`config.mk`:
```
export PLATFORM = asap7
export DESIGN_NAME = adder64
export DESIGN_NICKNAME = d
export VERILOG_FILES = /design/src/rtl/adder_pkg.sv /design/src/rtl/adder64_cla4.sv /design/src/rtl/adder64.sv
export SDC_FILE = /design/constraint.sdc
export NUM_CORES = 1
export LEC_CHECK = 0
export BUFFER_PORTS_ARGS = -buffer_cell BUFx2_ASAP7_75t_R
export CAP_MARGIN = 20
export CORE_UTILIZATION = 40
export CORNER = TC
export DETAILED_ROUTE_END_ITERATION = 10
export GPL_ROUTABILITY_DRIVEN = 0
export GPL_TIMING_DRIVEN = 0
export HOLD_SLACK_MARGIN = 12.0
export PLACE_DENSITY_LB_ADDON = 0.15
export SYNTH_ARGS = -nofsm -noshare
export SYNTH_HDL_FRONTEND = slang
export SYNTH_SLANG_ARGS = --single-unit
```
`constraint.sdc`:
```
# times in ps, capacitances in fF
create_clock -name clk -period 660 [get_ports clk]
set_input_delay 132 -clock clk [delete_from_list [all_inputs] [get_ports clk]]
set_output_delay 132 -clock clk [all_outputs]
set_load 2 [all_outputs]
```
`src/rtl/adder_pkg.sv`:
```
// Shared carry-lookahead definitions: group sizes and the generate/propagate
// combine operator used at every level of the adder tree.
package adder_pkg;

   localparam int CLA_GRP   = 4;
   localparam int SUPER_GRP = 16;

   typedef struct packed {
      logic g;
      logic p;
   } gp_t;

   localparam gp_t GP_IDENTITY = '{g: 1'b0, p: 1'b1};

   // hi is the more-significant span, lo the less-significant one
   function automatic gp_t gp_combine(input gp_t hi, input gp_t lo);
      gp_t r;
      r.g = hi.g | (hi.p & lo.g);
      r.p = hi.p & lo.p;
      return r;
   endfunction

endpackage

```
`src/rtl/adder64_cla4.sv`:
```
// 4-bit carry-lookahead slice: sum bits plus group generate/propagate.
// Purely combinational; group G/P do not depend on ci.
module cla4
   import adder_pkg::*;
(
   input  logic [CLA_GRP-1:0] a,
   input  logic [CLA_GRP-1:0] b,
   input  logic               ci,
   output logic [CLA_GRP-1:0] s,
   output logic               g,
   output logic               p
);

   logic [CLA_GRP-1:0] bit_g;
   logic [CLA_GRP-1:0] bit_p;
   logic [CLA_GRP-1:0] c;

   assign bit_g = a & b;
   assign bit_p = a ^ b;

   assign c[0] = ci;
   assign c[1] = bit_g[0] | (bit_p[0] & ci);
   assign c[2] = bit_g[1] | (bit_p[1] & bit_g[0]) | (bit_p[1] & bit_p[0] & ci);
   assign c[3] = bit_g[2] | (bit_p[2] & bit_g[1]) | (bit_p[2] & bit_p[1] & bit_g[0])
               | (bit_p[2] & bit_p[1] & bit_p[0] & ci);

   assign s = bit_p ^ c;
   assign g = bit_g[3] | (bit_p[3] & bit_g[2]) | (bit_p[3] & bit_p[2] & bit_g[1])
            | (bit_p[3] & bit_p[2] & bit_p[1] & bit_g[0]);
   assign p = &bit_p;

endmodule

```
`src/rtl/adder64.sv`:
```
// Registered WIDTH-bit three-level carry-lookahead adder with carry in/out.
// Define ADDER64_OVF_EN to add the registered signed-overflow output V.
module adder64
   import adder_pkg::*;
#(
   parameter int WIDTH = 64
) (
   input  logic             clk,
   input  logic             rst_n,
   input  logic [WIDTH-1:0] A,
   input  logic [WIDTH-1:0] B,
   input  logic             Ci,
   output logic [WIDTH-1:0] S,
   output logic             Co
`ifdef ADDER64_OVF_EN
   ,
   output logic             V
`endif
);

   localparam int NGRP = WIDTH / CLA_GRP;
   localparam int NBLK = WIDTH / SUPER_GRP;
   localparam int GPB  = SUPER_GRP / CLA_GRP;

   logic [NGRP-1:0]  grp_g;
   logic [NGRP-1:0]  grp_p;
   logic [NGRP-1:0]  grp_c;
   gp_t              blk_gp [NBLK];
   logic [NBLK:0]    blk_c;
   logic [WIDTH-1:0] s_d, s_q;
   logic             co_d, co_q;

   generate
      for (genvar gi = 0; gi < NGRP; gi++) begin : g_grp
         cla4 u_cla4 (
            .a  (A[gi*CLA_GRP +: CLA_GRP]),
            .b  (B[gi*CLA_GRP +: CLA_GRP]),
            .ci (grp_c[gi]),
            .s  (s_d[gi*CLA_GRP +: CLA_GRP]),
            .g  (grp_g[gi]),
            .p  (grp_p[gi])
         );
      end

      // Second level: block G/P and group carries inside each 16-bit block.
      // Kept as two processes so block G/P never appears to depend on blk_c.
      for (genvar gi = 0; gi < NBLK; gi++) begin : g_blk
         logic [GPB-1:0] c_loc;

         always_comb begin
            gp_t acc;
            acc = GP_IDENTITY;
            for (int j = 0; j < GPB; j++) begin
               acc = gp_combine('{g: grp_g[gi*GPB+j], p: grp_p[gi*GPB+j]}, acc);
            end
            blk_gp[gi] = acc;
         end

         always_comb begin
            gp_t acc;
            c_loc = '0;
            acc   = GP_IDENTITY;
            for (int j = 0; j < GPB; j++) begin
               c_loc[j] = acc.g | (acc.p & blk_c[gi]);
               acc = gp_combine('{g: grp_g[gi*GPB+j], p: grp_p[gi*GPB+j]}, acc);
            end
         end

         assign grp_c[gi*GPB +: GPB] = c_loc;
      end
   endgenerate

   // Third level: each block carry is a prefix of block G/P applied to Ci
   always_comb begin
      gp_t acc;
      blk_c = '0;
      acc   = GP_IDENTITY;
      for (int k = 0; k <= NBLK; k++) begin
         blk_c[k] = acc.g | (acc.p & Ci);
         if (k < NBLK) begin
            acc = gp_combine(blk_gp[k], acc);
         end
      end
   end

   assign co_d = blk_c[NBLK];

`ifdef ADDER64_OVF_EN
   logic v_d, v_q;
   // carry into the MSB is recovered as a ^ b ^ s at that bit
   assign v_d = (A[WIDTH-1] ^ B[WIDTH-1] ^ s_d[WIDTH-1]) ^ co_d;

   always_ff @(posedge clk or negedge rst_n) begin
      if (!rst_n) begin
         v_q <= 1'b0;
      end else begin
         v_q <= v_d;
      end
   end

   assign V = v_q;
`endif

   always_ff @(posedge clk or negedge rst_n) begin
      if (!rst_n) begin
         s_q  <= '0;
         co_q <= 1'b0;
      end else begin
         s_q  <= s_d;
         co_q <= co_d;
      end
   end

   assign S  = s_q;
   assign Co = co_q;

endmodule

```
[Yosys cells after proc, flatten, opt, wreduce, memory -nomap -nowiden]
Cells that the tools add are included.
Cells by class
  $add $sub $neg: 0
  multiply operators: 0
  divide/modulo/power cells: 0
  $lt $le $gt $ge: 0
  equal/unequal tests: 0
  shift operators: 0
  muxes and demuxes: 0
  bitwise operators: 493
  reduce and logical (&&, ||, !) cells: 16
Operators by type and width (count)
  1-bit bitwise AND: 270
  1-bit bitwise OR: 175
  4-bit bitwise XOR: 32
  4-bit bitwise AND: 16
  4-bit AND reduction: 16
Storage, ports and cells
  register bits after elaboration: 65
  bits in latches: 0
  bits in writable memories: 0
  ROM bits: 0
  logic and storage cells: 511
  memories kept: 0

[Longest topological paths before layout]
Gate-level depths: netlist (run 1).
  word-level depth: 21
  gate-level depth with buffers: 13
  gate-level depth less buffers: 12

[Modules after synthesis]
From an unflattened synthesis (run 1), not the netlist that was laid out.
Second synthesis, totals
  cells, all modules: 549
  area total of the unflattened synthesis: 76.560 µm²
Modules (own cells, without submodules)
  cla4: times used 16, cells an instance 24, area an instance 2.843 µm², sequential area each 0.000 µm²
  adder64: times used 1, cells an instance 165, area an instance 31.070 µm², sequential area each 24.640 µm²

[Worst setup path before layout (run 1)]
Ideal clock, no wire load.
  kind: in2reg
  start point: input A[20]
  end point: register s_q[43], in the netlist S[43]
  arrival time: 498.9 ps
  data required time: 641.1 ps
  slack: 142.3 ps
  stages: 12
  cells stage by stage: AO22x1 OA211x2 AO221x1 AO221x1 AOI221x1 AOI21x1 OR3x1 AOI21x1 FAx1 MAJx2 MAJx2 XOR2x2
On the way
  cells in the longest elaborated chain, start to end: 15
  elaborated cells between the ends (all ways): 24
  those cells by class: bitwise (23); reduce/logical (1)
Ends and longest elaborated chain
  start, declared: RTL line adder64.sv:10  | input logic [WIDTH-1:0] A,
  4-bit bitwise XOR / 4-bit bitwise AND (equally long branches): RTL line adder64_cla4.sv:19, adder64_cla4.sv:18
  4-bit AND reduction / 1-bit bitwise AND (equally long branches): RTL line adder64_cla4.sv:30, adder64_cla4.sv:29
  1-bit bitwise AND / 1-bit bitwise OR (equally long branches): RTL line adder_pkg.sv:18, adder64_cla4.sv:29
  1-bit bitwise OR: RTL line adder_pkg.sv:18  | r.g = hi.g | (hi.p & lo.g);
  1-bit bitwise AND: RTL line adder_pkg.sv:18
  1-bit bitwise OR: RTL line adder_pkg.sv:18
  1-bit bitwise AND
  1-bit bitwise OR
  1-bit bitwise OR: RTL line adder_pkg.sv:18
  1-bit bitwise OR *: RTL line adder64.sv:79  | blk_c[k] = acc.g | (acc.p & Ci);
  1-bit bitwise AND *: RTL line adder64.sv:64  | c_loc[j] = acc.g | (acc.p & blk_c[gi]);
  1-bit bitwise OR *: RTL line adder64.sv:64
  1-bit bitwise AND *: RTL line adder64_cla4.sv:25  | | (bit_p[2] & bit_p[1] & bit_p[0] & ci);
  1-bit bitwise OR *: RTL line adder64_cla4.sv:25
  4-bit bitwise XOR *: RTL line adder64_cla4.sv:27  | assign s = bit_p ^ c;
  via g_grp[10].u_cla4.s[3]: RTL line adder64_cla4.sv:9  | output logic [CLA_GRP-1:0] s,
  end signal, assigned: RTL line adder64.sv:106  | s_q <= '0;
  end signal, assigned: RTL line adder64.sv:109  | s_q <= s_d;
  end, declared: RTL line adder64.sv:30  | logic [WIDTH-1:0] s_d, s_q;
Mark *: on every way through the listed nets, which the timed path passes. The rest lies on a longest branch.

[Worst setup path after layout (run 1)]
  start point: input B[20]
  end point: register s_q[43], in the netlist S[43]
On the way
  cells in the longest elaborated chain, start to end: 15
  elaborated cells between the ends (all ways): 24
  those cells by class: bitwise (23); reduce/logical (1)
Ends and longest elaborated chain
  start, declared: RTL line adder64.sv:11  | input logic [WIDTH-1:0] B,
  4-bit bitwise XOR / 4-bit bitwise AND (equally long branches): RTL line adder64_cla4.sv:19, adder64_cla4.sv:18
  4-bit AND reduction / 1-bit bitwise AND (equally long branches): RTL line adder64_cla4.sv:30, adder64_cla4.sv:29
  1-bit bitwise AND / 1-bit bitwise OR (equally long branches): RTL line adder_pkg.sv:18, adder64_cla4.sv:29
  1-bit bitwise OR: RTL line adder_pkg.sv:18
  1-bit bitwise AND: RTL line adder_pkg.sv:18
  1-bit bitwise OR: RTL line adder_pkg.sv:18
  1-bit bitwise AND
  1-bit bitwise OR
  1-bit bitwise OR: RTL line adder_pkg.sv:18
  1-bit bitwise OR *: RTL line adder64.sv:79
  1-bit bitwise AND *: RTL line adder64.sv:64
  1-bit bitwise OR *: RTL line adder64.sv:64
  1-bit bitwise AND *: RTL line adder64_cla4.sv:25
  1-bit bitwise OR *: RTL line adder64_cla4.sv:25
  4-bit bitwise XOR *: RTL line adder64_cla4.sv:27
  via g_grp[10].u_cla4.s[3]: RTL line adder64_cla4.sv:9
Marks and branches as above.

==> flow_summary.ini, run 1 <==
[status]
status = completed

[clock_tree]
hold_buffers = 0
clk_path_buf_depth = 2
numCtsBuffers = 9
cts_tree = done
cts_root_buf = BUFx4
cts.clk_slew.worst_paths_ps = 23
cts_num_sinks = 65
postCtsSetupRepairBufs = 0
cts_resized = 0
cts-htree-levels = 3

[setup_path]
crit_path_end_kind = flop
critPathRequiredTime_ps = 704
cp-start-kind = input pin
critPathKind = input pin to flop
crit_arrival_ps = 545
crit_fanout = 5

[timing]
maxSlewHeadroom = 0.7341
rsz0062_at_grt = false
fmax_ghz = 1.997
setup_viol = 0
tightest_slew_ps = 85.08
slew_viol_final = 0
fin_crit_sh = 0.7589
holdWs_ps = 72.65
fin_crit_ps = 500.9
setup_tns_ps = 0
hold_violations = 0

[cells_and_area]
layout.nets = 933
fill_cells = 995
n_antenna_cell = 0
multi_input_comb_area_um2 = 45.81
syn_to_final_growth_pct = 29.61
drive_gt1_frac = 0.5619
fin_util = 0.5291
stdcell_area_um2 = 97.58
regArea_um2 = 24.64

[global_routing]
grt_max_degree = 66
grt_pass1_vias = 5613
gr-total-overflow = 0
grt_first_pass_wirelength_mm = 2.516
grt_util_all_layers = 0.07935

[pwr]
comb_power_share = 0.452
power_switching_uw = 139.0
seq_power_share = 0.338
netSwitchingFraction = 0.3284
power_density_mw_per_mm2 = 4339
cellLeakagePower_nw = 64.50
p_int_uw = 284.3
clockPowerShare = 0.210
vdd_drop_max_mv = 1.119
total_power_uw = 423.4

[placed_design]
hpwlAfterDp_mm = 1.375
place_area_um2 = 95.22
portBuffers = 195

[routing]
wirelength_mm = 1.585
vias = 5503
drcViolationCount = 0
first_pass_iters = 4
viasPerCell = 6.169
antenna_left = 0
wl_per_cell_um = 1.777
drt_iter0_markers = 89

[die]
initial_utilization = 0.4082
rows = 50
die_y_um = 15.72
fp.dieArea_um2 = 247.1
core_um2 = 184.4
die_x_um = 15.72
io_pins = 196

[logic_synthesis]
synth_top_area_cell = DFFASRHQNx1
ys_seq_area_frac = 0.3273
ys_types = 39
synthArstFlopShare = 1.000
synth_ff_type = DFFASRHQNx1
synth_commonest_cells = INVx1, XOR2x2, DFFASRHQNx1, MAJx2, AO21x1
yosysMostFrequentCell = INVx1
mappedNetlistArea_um2 = 75.29
syn_area_per_cell_um2 = 0.1459
synth_top_area_share = 0.3273
yosys-top-cells-area = DFFASRHQNx1, XOR2x2, MAJx2, INVx1, XNOR2x2
ys_warn_count = 1
synth-seq-cells = 65
synth_cells = 516

[run]
cap_violations = 0

[hold_path]
hp-class = input pin to async pin
## registers in the layout, indices dropped and copies added, names as in the netlist
register  flops
Co            1
S            64
## cell families after synthesis
kind of cell | Yosys count | share of synthesized area
buffers and inverters | 105 | 0.06371
xor gates and xnor gates | 113 | 0.2409
AOI/OAI and AO/OA | 98 | 0.1574
and+or+nand+nor | 73 | 0.09024
adders and majority gates | 61 | 0.1199
other | 1 | 0.0005809
DFF | 65 | 0.3273
## power groups by stage
stage / combinational [mW] / clock (mW) / sequential, mW
3_5_place_dp: 0.192 / 0 / 0.146
6_report: 0.191 / 0.0889 / 0.143
4_1_cts: 0.192 / 0.0912 / 0.143
3_3_place_gp: 0.190 / 0 / 0.146
5_1_grt: 0.201 / 0.0947 / 0.144
2_1_floorplan: 0.128 / 0 / 0.145
## cells in the final DEF, fill, tap and decap left out, types with 2 or more instances in the layout
| cell | n |
|---|---|
| OR4x1 | 2 |
| OR3x1 | 6 |
| BUFx4 | 9 |
| MAJx2 | 47 |
| INVx1 | 103 |
| OA221x2 | 3 |
| OR2x2 | 10 |
| OAI21x1 | 2 |
| AO32x1 | 3 |
| OA21x2 | 14 |
| AO22x1 | 5 |
| INVx4 | 2 |
| FAx1 | 14 |
| AO31x2 | 2 |
| AO21x1 | 31 |
| AOI21x1 | 6 |
| AND4x1 | 10 |
| NAND2x1 | 6 |
| XNOR2x2 | 23 |
| BUFx10 | 3 |
| AO221x1 | 6 |
| AOI211x1 | 3 |
| BUFx6f | 2 |
| AND3x1 | 13 |
| XOR2x2 | 89 |
| DFFASRHQNx1 | 65 |
| AO211x2 | 2 |
| TIEHIx1 | 65 |
| AND2x2 | 20 |
| OA211x2 | 15 |
| OA22x2 | 2 |
| BUFx2 | 195 |
## metrics by stage
stage / std cells / setup WS (ps)
after floorplan: 580 / 142.3
after global placement: 875 / 92.47
after detailed placement: 875 / 93.20
after CTS: 890 / 158.6
after global routing: 892 / 151.2
final: 892 / 159.1
## final cells by class
| class | instances | area share |
|---|---|---|
| multi-input cells | 345 | 0.4694 |
| flip-flops and latches | 65 | 0.2525 |
| repair buffers | 197 | 0.1517 |
| inverters | 103 | 0.04617 |
| well taps | 100 | 0.02988 |
| tie cells | 65 | 0.02913 |
| clock buffers | 12 | 0.01569 |
| plain buffers | 2 | 0.002988 |
| clock inverters | 3 | 0.002540 |
## path summary, 6_finish.rpt
check / startpoint / endpoint / slack (ps)
min in group clk: A[63] / Co$_DFF_PN0_ / 96
max in group asynchronous: rst_n / S[30]$_DFF_PN0_ / 512
min: rst_n / S[8]$_DFF_PN0_ / 73
max: B[20] / S[43]$_DFF_PN0_ / 159
## worst max-delay path, stage by stage
cell and delay (ps):
BUFx2 19, AO22x1 31, OA211x2 37, AO221x1 34, AO221x1 32, AOI221x1 34
AOI21x1 22, OR3x1 49, AOI21x1 26, FAx1 31, MAJx2 36, MAJx2 28
XOR2x2 32
## layer usage
metal  up-vias  track usage  share of wire  wire length, um
M5           0      0.04250          0.083              131
M7           -            0              0                0
M3         325       0.1513           0.45              720
M6           0            0              0                0
M1        2150            -              -                -
M2        2918       0.1523           0.34              533
M4         110      0.04650           0.13              201
Note: power is estimated with default switching activity, not from simulation.
==> inputs of run 2 (changes only) <==
--- a/config.mk
+++ b/config.mk
@@ -5,6 +5,7 @@
 export SDC_FILE = /design/constraint.sdc
 export NUM_CORES = 1
 export LEC_CHECK = 0
+export ABC_AREA = 1
 export BUFFER_PORTS_ARGS = -buffer_cell BUFx2_ASAP7_75t_R
 export CAP_MARGIN = 20
 export CORE_UTILIZATION = 40
==> constraint.sdc (replaced) <==
# times in ps, capacitances in fF
create_clock -name clk -period 458 [get_ports clk]
set_input_delay 91.6 -clock clk [delete_from_list [all_inputs] [get_ports clk]]
set_output_delay 91.6 -clock clk [all_outputs]
set_load 2 [all_outputs]
==> run 2 against run 1 <==
Compared with the run above: utilization down 1.7 points; sequential power up 42%; worst setup slack lost 110 ps; routed wire length increased by 3.0%; critical path type unchanged.
==> flow_summary.ini, run 2 <==
[pwr]
power_density_mw_per_mm2 = 5831
cellLeakagePower_nw = 71.88
vdd_drop_max_mv = 1.600
total_power_uw = 637.4

[cells_and_area]
mostFrequentLayoutCell = BUFx2
layout.nets = 1128
stdcell_area_um2 = 109.3
largest_register_ffs = 64
fill_cells = 1252
syn_to_final_growth_pct = 26.45
n_antenna_cell = 0
most-common-layout-cells = BUFx2, INVx1, DFFASRHQNx1, TIEHIx1, NAND2x1
drive_gt1_frac = 0.3957
fin_util = 0.5123
fin_cells = 1096

[global_routing]
grt_first_pass_wirelength_mm = 2.720
m4_usage = 0.03183
gr-total-overflow = 0
grt_util_all_layers = 0.07459
grt_use_m3 = 0.1447
busiest_layer = M2
grt_pass1_vias = 6302
use_m2 = 0.1519
grt_max_degree = 66

[timing]
slew_viol_final = 0
rsz0062_at_grt = false
fin_crit_ps = 413.1
hold_violations = 0
setup_tns_ps = 0
maxSlewHeadroom = 0.7186
fin_crit_sh = 0.9019
setup_viol = 0
tightest_slew_ps = 90.03
fmax_ghz = 2.421

[logic_synthesis]
mappedNetlistArea_um2 = 86.45
ys_warn_count = 1
synth_commonest_cells = INVx1, DFFASRHQNx1, NAND2x1, XOR2x2, NOR2x1
synth_top_area_cell = DFFASRHQNx1
synth-seq-cells = 65
synthArstFlopShare = 1.000
yosysMostFrequentCell = INVx1
synth_ff_type = DFFASRHQNx1
ys_types = 30
ys_seq_area_frac = 0.2850
yosys-top-cells-area = DFFASRHQNx1, XOR2x2, INVx1, OAI21x1, NAND2x1
synth_cells = 711
syn_area_per_cell_um2 = 0.1216
synth_top_area_share = 0.2850

[clock_tree]
postCtsSetupRepairBufs = 0
hold_buffers = 0
cts-htree-levels = 3
cts_root_buf = BUFx4
cts.clk_slew.worst_paths_ps = 23
clk_path_buf_depth = 2
cts_num_sinks = 65
cts_tree = done
cts_resized = 0
numCtsBuffers = 9

[routing]
wl_m3_um = 745
drcViolationCount = 0
vias = 6051
drt_iter0_markers = 70
dr_wl_m4_um = 141
wirelength_mm = 1.633
m2Wirelength_um = 611
first_pass_iters = 2
antenna_left = 0
viasPerCell = 5.521
wl_per_cell_um = 1.490

[hold_path]
hp-class = input pin to async pin

[placed_design]
placed_cells = 1078
portBuffers = 195
place_area_um2 = 106.6
hpwlAfterDp_mm = 1.450

[die]
fp.dieArea_um2 = 278.9
die_y_um = 16.70
io_pins = 196
rows = 54
initial_utilization = 0.4052
die_x_um = 16.70
core_um2 = 213.4

[setup_path]
cp_slowest_stage_delay_ps = 41
critPathTopFamily = simple AND/OR/NAND/NOR gates
critPathRequiredTime_ps = 503
crit_slowest_cell = XOR2x2
cpMostUsedCell = NAND2x2
crit_fanout = 4
critPathKind = input pin to flop
cp_num_buf_inv = 3
crit_arrival_ps = 458
cp-start-kind = input pin
crit_path_cell_trace = BUFx2 -> XOR2x2 -> NAND2x2 -> NOR2x2 -> INVx2 -> OAI21x1 -> AOI21x1 -> OAI21x1 -> NAND2x2 -> NAND2x2 -> AO21x1 -> INVx1 -> FAx1 -> AND3x1 -> AOI211x1 -> XNOR2x2
cp.depth = 16
crit_path_end_kind = flop

[status]
status = completed

[run]
cap_violations = 0
run 2: changes by cell type after synthesis, sizes merged, moves of 29 or more:
cell	before	now
AND2	20	49
AOI21	6	35
INV	103	183
MAJ	47	10
NAND2	6	67
NOR2	1	61
OAI21	2	47
run 2: cell type report:
class / instances / area [um2] / share of cell area
Inverter: 183 / 8.048 / 0.07363
Multi-Input combinational cell: 462 / 53.71 / 0.4914
Clock buffer: 14 / 1.881 / 0.01721
Sequential cell: 65 / 24.64 / 0.2254
Clock inverter: 2 / 0.1750 / 0.001601
Tap cell: 108 / 3.149 / 0.02881
Timing Repair Buffer: 197 / 14.86 / 0.1359
Tie cell: 65 / 2.843 / 0.02601
run 2: worst max-delay path by stage:
stage	start	endpoint	slack (ps)
4_1_cts	B[4]	S[43]$_DFF_PN0_	47
2_1_floorplan	B[25]	S[43]$_DFF_PN0_	32
6_report	B[4]	S[43]$_DFF_PN0_	45
3_3_place_gp	B[4]	S[43]$_DFF_PN0_	-21
3_5_place_dp	B[4]	S[43]$_DFF_PN0_	-20
5_1_grt	B[4]	S[43]$_DFF_PN0_	33
run 2: through the flow:
| stage | setup slack [ps] | hold slack, ps |
|---|---|---|
| after global routing | 32.94 | 30.68 |
| after CTS | 46.83 | 47.34 |
| after floorplan | 32.04 | 70.44 |
| final | 44.93 | 33.86 |
| after detailed placement | -19.74 | 119.8 |
| after global placement | -20.64 | 119.9 |
run 2: kinds of logic after synthesis:
kind of cell,share of synthesized area
and+or+nand+nor,0.2409
buffers and inverters,0.09310
AOI/OAI and AO/OA,0.1695
xor gates and xnor gates,0.1628
DFF,0.2850
adders and majority gates,0.04824
other,0.0005060
run 2: routing by layer:
metal / vias up / part of all wire
M1: 2573 / -
M2: 3083 / 0.37
M3: 262 / 0.46
M4: 129 / 0.086
M5: 4 / 0.082
M6: 0 / 0
M7: - / 0
run 2: power by group:
group | internal [mW] | switching [mW]
logic | 0.140 | 0.152
registers | 0.193 | 0.0100
clock network | 0.0790 | 0.0638
total | 0.411 | 0.226
==> inputs of run 3 (changes only) <==
--- a/config.mk
+++ b/config.mk
@@ -6,9 +6,9 @@
 export NUM_CORES = 1
 export LEC_CHECK = 0
 export ABC_AREA = 1
-export BUFFER_PORTS_ARGS = -buffer_cell BUFx2_ASAP7_75t_R
+export BUFFER_PORTS_ARGS = -buffer_cell BUFx3_ASAP7_75t_R
 export CAP_MARGIN = 20
-export CORE_UTILIZATION = 40
+export CORE_UTILIZATION = 30
 export CORNER = TC
 export DETAILED_ROUTE_END_ITERATION = 10
 export GPL_ROUTABILITY_DRIVEN = 0
==> run 3 against run 2 <==
Compared with the run above: global-route usage fell by 1.2 points; via count barely moved; utilization fell by 12 points.
==> flow_summary.ini, run 3 (synthesized netlist as in run 2, its figures left out) <==
[placed_design]
portBuffers = 195
placed_cells = 1094
hpwlAfterDp_mm = 1.552

[pwr]
power_switching_uw = 229.2
netSwitchingFraction = 0.3467
total_power_uw = 661.0
cellLeakagePower_nw = 77.55
seq_power_share = 0.307
comb_power_share = 0.472
p_int_uw = 431.7
vdd_drop_max_mv = 1.586
power_density_mw_per_mm2 = 5902
clockPowerShare = 0.221

[clock_tree]
cts.clk_slew.worst_paths_ps = 23
hold_buffers = 0
cts_root_buf = BUFx4
clk_path_buf_depth = 2
numCtsBuffers = 9
cts_num_sinks = 65
postCtsSetupRepairBufs = 0
cts_resized = 0
cts_tree = done
cts-htree-levels = 3

[global_routing]
grt_use_m3 = 0.1143
grt_first_pass_wirelength_mm = 2.879
gr-total-overflow = 0
busiest_layer = M2
grt_max_degree = 66
grt_util_all_layers = 0.06290
grt_pass1_vias = 6221
use_m2 = 0.1285
m4_usage = 0.02890

[timing]
fin_crit_ps = 408.5
maxSlewHeadroom = 0.2815
fin_crit_sh = 0.8920
setup_viol = 0
tightest_slew_ps = 229.9
fmax_ghz = 2.448
rsz0062_at_grt = false
holdWs_ps = 44.55
slew_viol_final = 0
hold_violations = 0

[cells_and_area]
fin_cells = 1110
syn_to_final_growth_pct = 29.55
mostFrequentLayoutCell = BUFx3
most-common-layout-cells = BUFx3, INVx1, DFFASRHQNx1, TIEHIx1, NAND2x1
layout.nets = 1126
largest_register_ffs = 64
drive_gt1_frac = 0.3945
n_antenna_cell = 0

[die]
rows = 62
initial_utilization = 0.3055
core_um2 = 282.9
die_y_um = 18.97
fp.dieArea_um2 = 360.0
die_x_um = 18.97
io_pins = 196

[setup_path]
crit_arrival_ps = 455
crit_path_end_kind = flop
critPathTopFamily = simple AND/OR/NAND/NOR gates
cp_num_buf_inv = 3
critPathRequiredTime_ps = 504
cp_slowest_stage_delay_ps = 40
cp-start-kind = input pin
crit_path_cell_trace = BUFx3 -> XOR2x2 -> NAND2x2 -> NOR2x2 -> INVx2 -> OAI21x1 -> AOI21x1 -> OAI21x1 -> NAND2x2 -> NAND2x2 -> AO21x1 -> INVx1 -> FAx1 -> AND3x1 -> AOI211x1 -> XNOR2x2
crit_fanout = 4
cpMostUsedCell = NAND2x2
crit_slowest_cell = XOR2x2
critPathKind = input pin to flop

[routing]
drcViolationCount = 0
antenna_left = 0
wl_per_cell_um = 1.601
first_pass_iters = 2
drt_iter0_markers = 82
m2Wirelength_um = 674
wirelength_mm = 1.777
dr_wl_m4_um = 148
vias = 6053
viasPerCell = 5.453
wl_m3_um = 787

[status]
status = completed

[hold_path]
hp-class = input pin to flop

[run]
cap_violations = 0
==> run 3: changes by cell type in the layout (fill, tap and decap cells not counted), sizes merged <==
cell	change
BUF	-2
==> run 3: cell type report <==
cell class,count,area (um2)
tie cells,65,2.843
repair buffers,195,17.06
flip-flops and latches,65,24.64
well taps,124,3.616
clock inverters,2,0.1604
clock buffers,14,1.910
fillers,1549,171.0
inverters,183,8.048
multi-input cells,462,53.71
==> run 3: final timing paths <==
path                                   end  slack [ps]  cells past startpoint  startpoint
worst min-delay path          Co$_DFF_PN0_          45                      3       B[63]
worst max-delay path       S[43]$_DFF_PN0_          49                     16        B[4]
max in group asynchronous  S[33]$_DFF_PN0_         343                      1       rst_n
min in group asynchronous  S[59]$_DFF_PN0_          57                      1       rst_n
==> run 3: power groups by stage <==
stage / clock network, mW / logic [mW] / registers, mW
after global routing: 0.157 / 0.330 / 0.204
after global placement: 0 / 0.316 / 0.207
final: 0.146 / 0.312 / 0.203
after detailed placement: 0 / 0.316 / 0.207
after floorplan: 0 / 0.204 / 0.206
after CTS: 0.151 / 0.317 / 0.203
==> run 3: metal layers <==
metal | share of wire | vias to the layer above
M1 | - | 2570
M2 | 0.38 | 3105
M3 | 0.44 | 256
M4 | 0.083 | 122
M5 | 0.093 | 0
M6 | 0 | 0
M7 | 0 | -
==> run 3: stage by stage <==
step           setup TNS [ps]  utilization  worst slack (ps)  area (um2)
4_1_cts                     0       0.3958             48.44       112.0
3_3_place_gp           -19.66       0.3885            -19.66       109.9
2_1_floorplan               0            -             32.04       89.24
5_1_grt                     0       0.3958             36.07       112.0
3_5_place_dp           -21.19       0.3885            -21.19       109.9
6_report                    0       0.3958             49.47       112.0
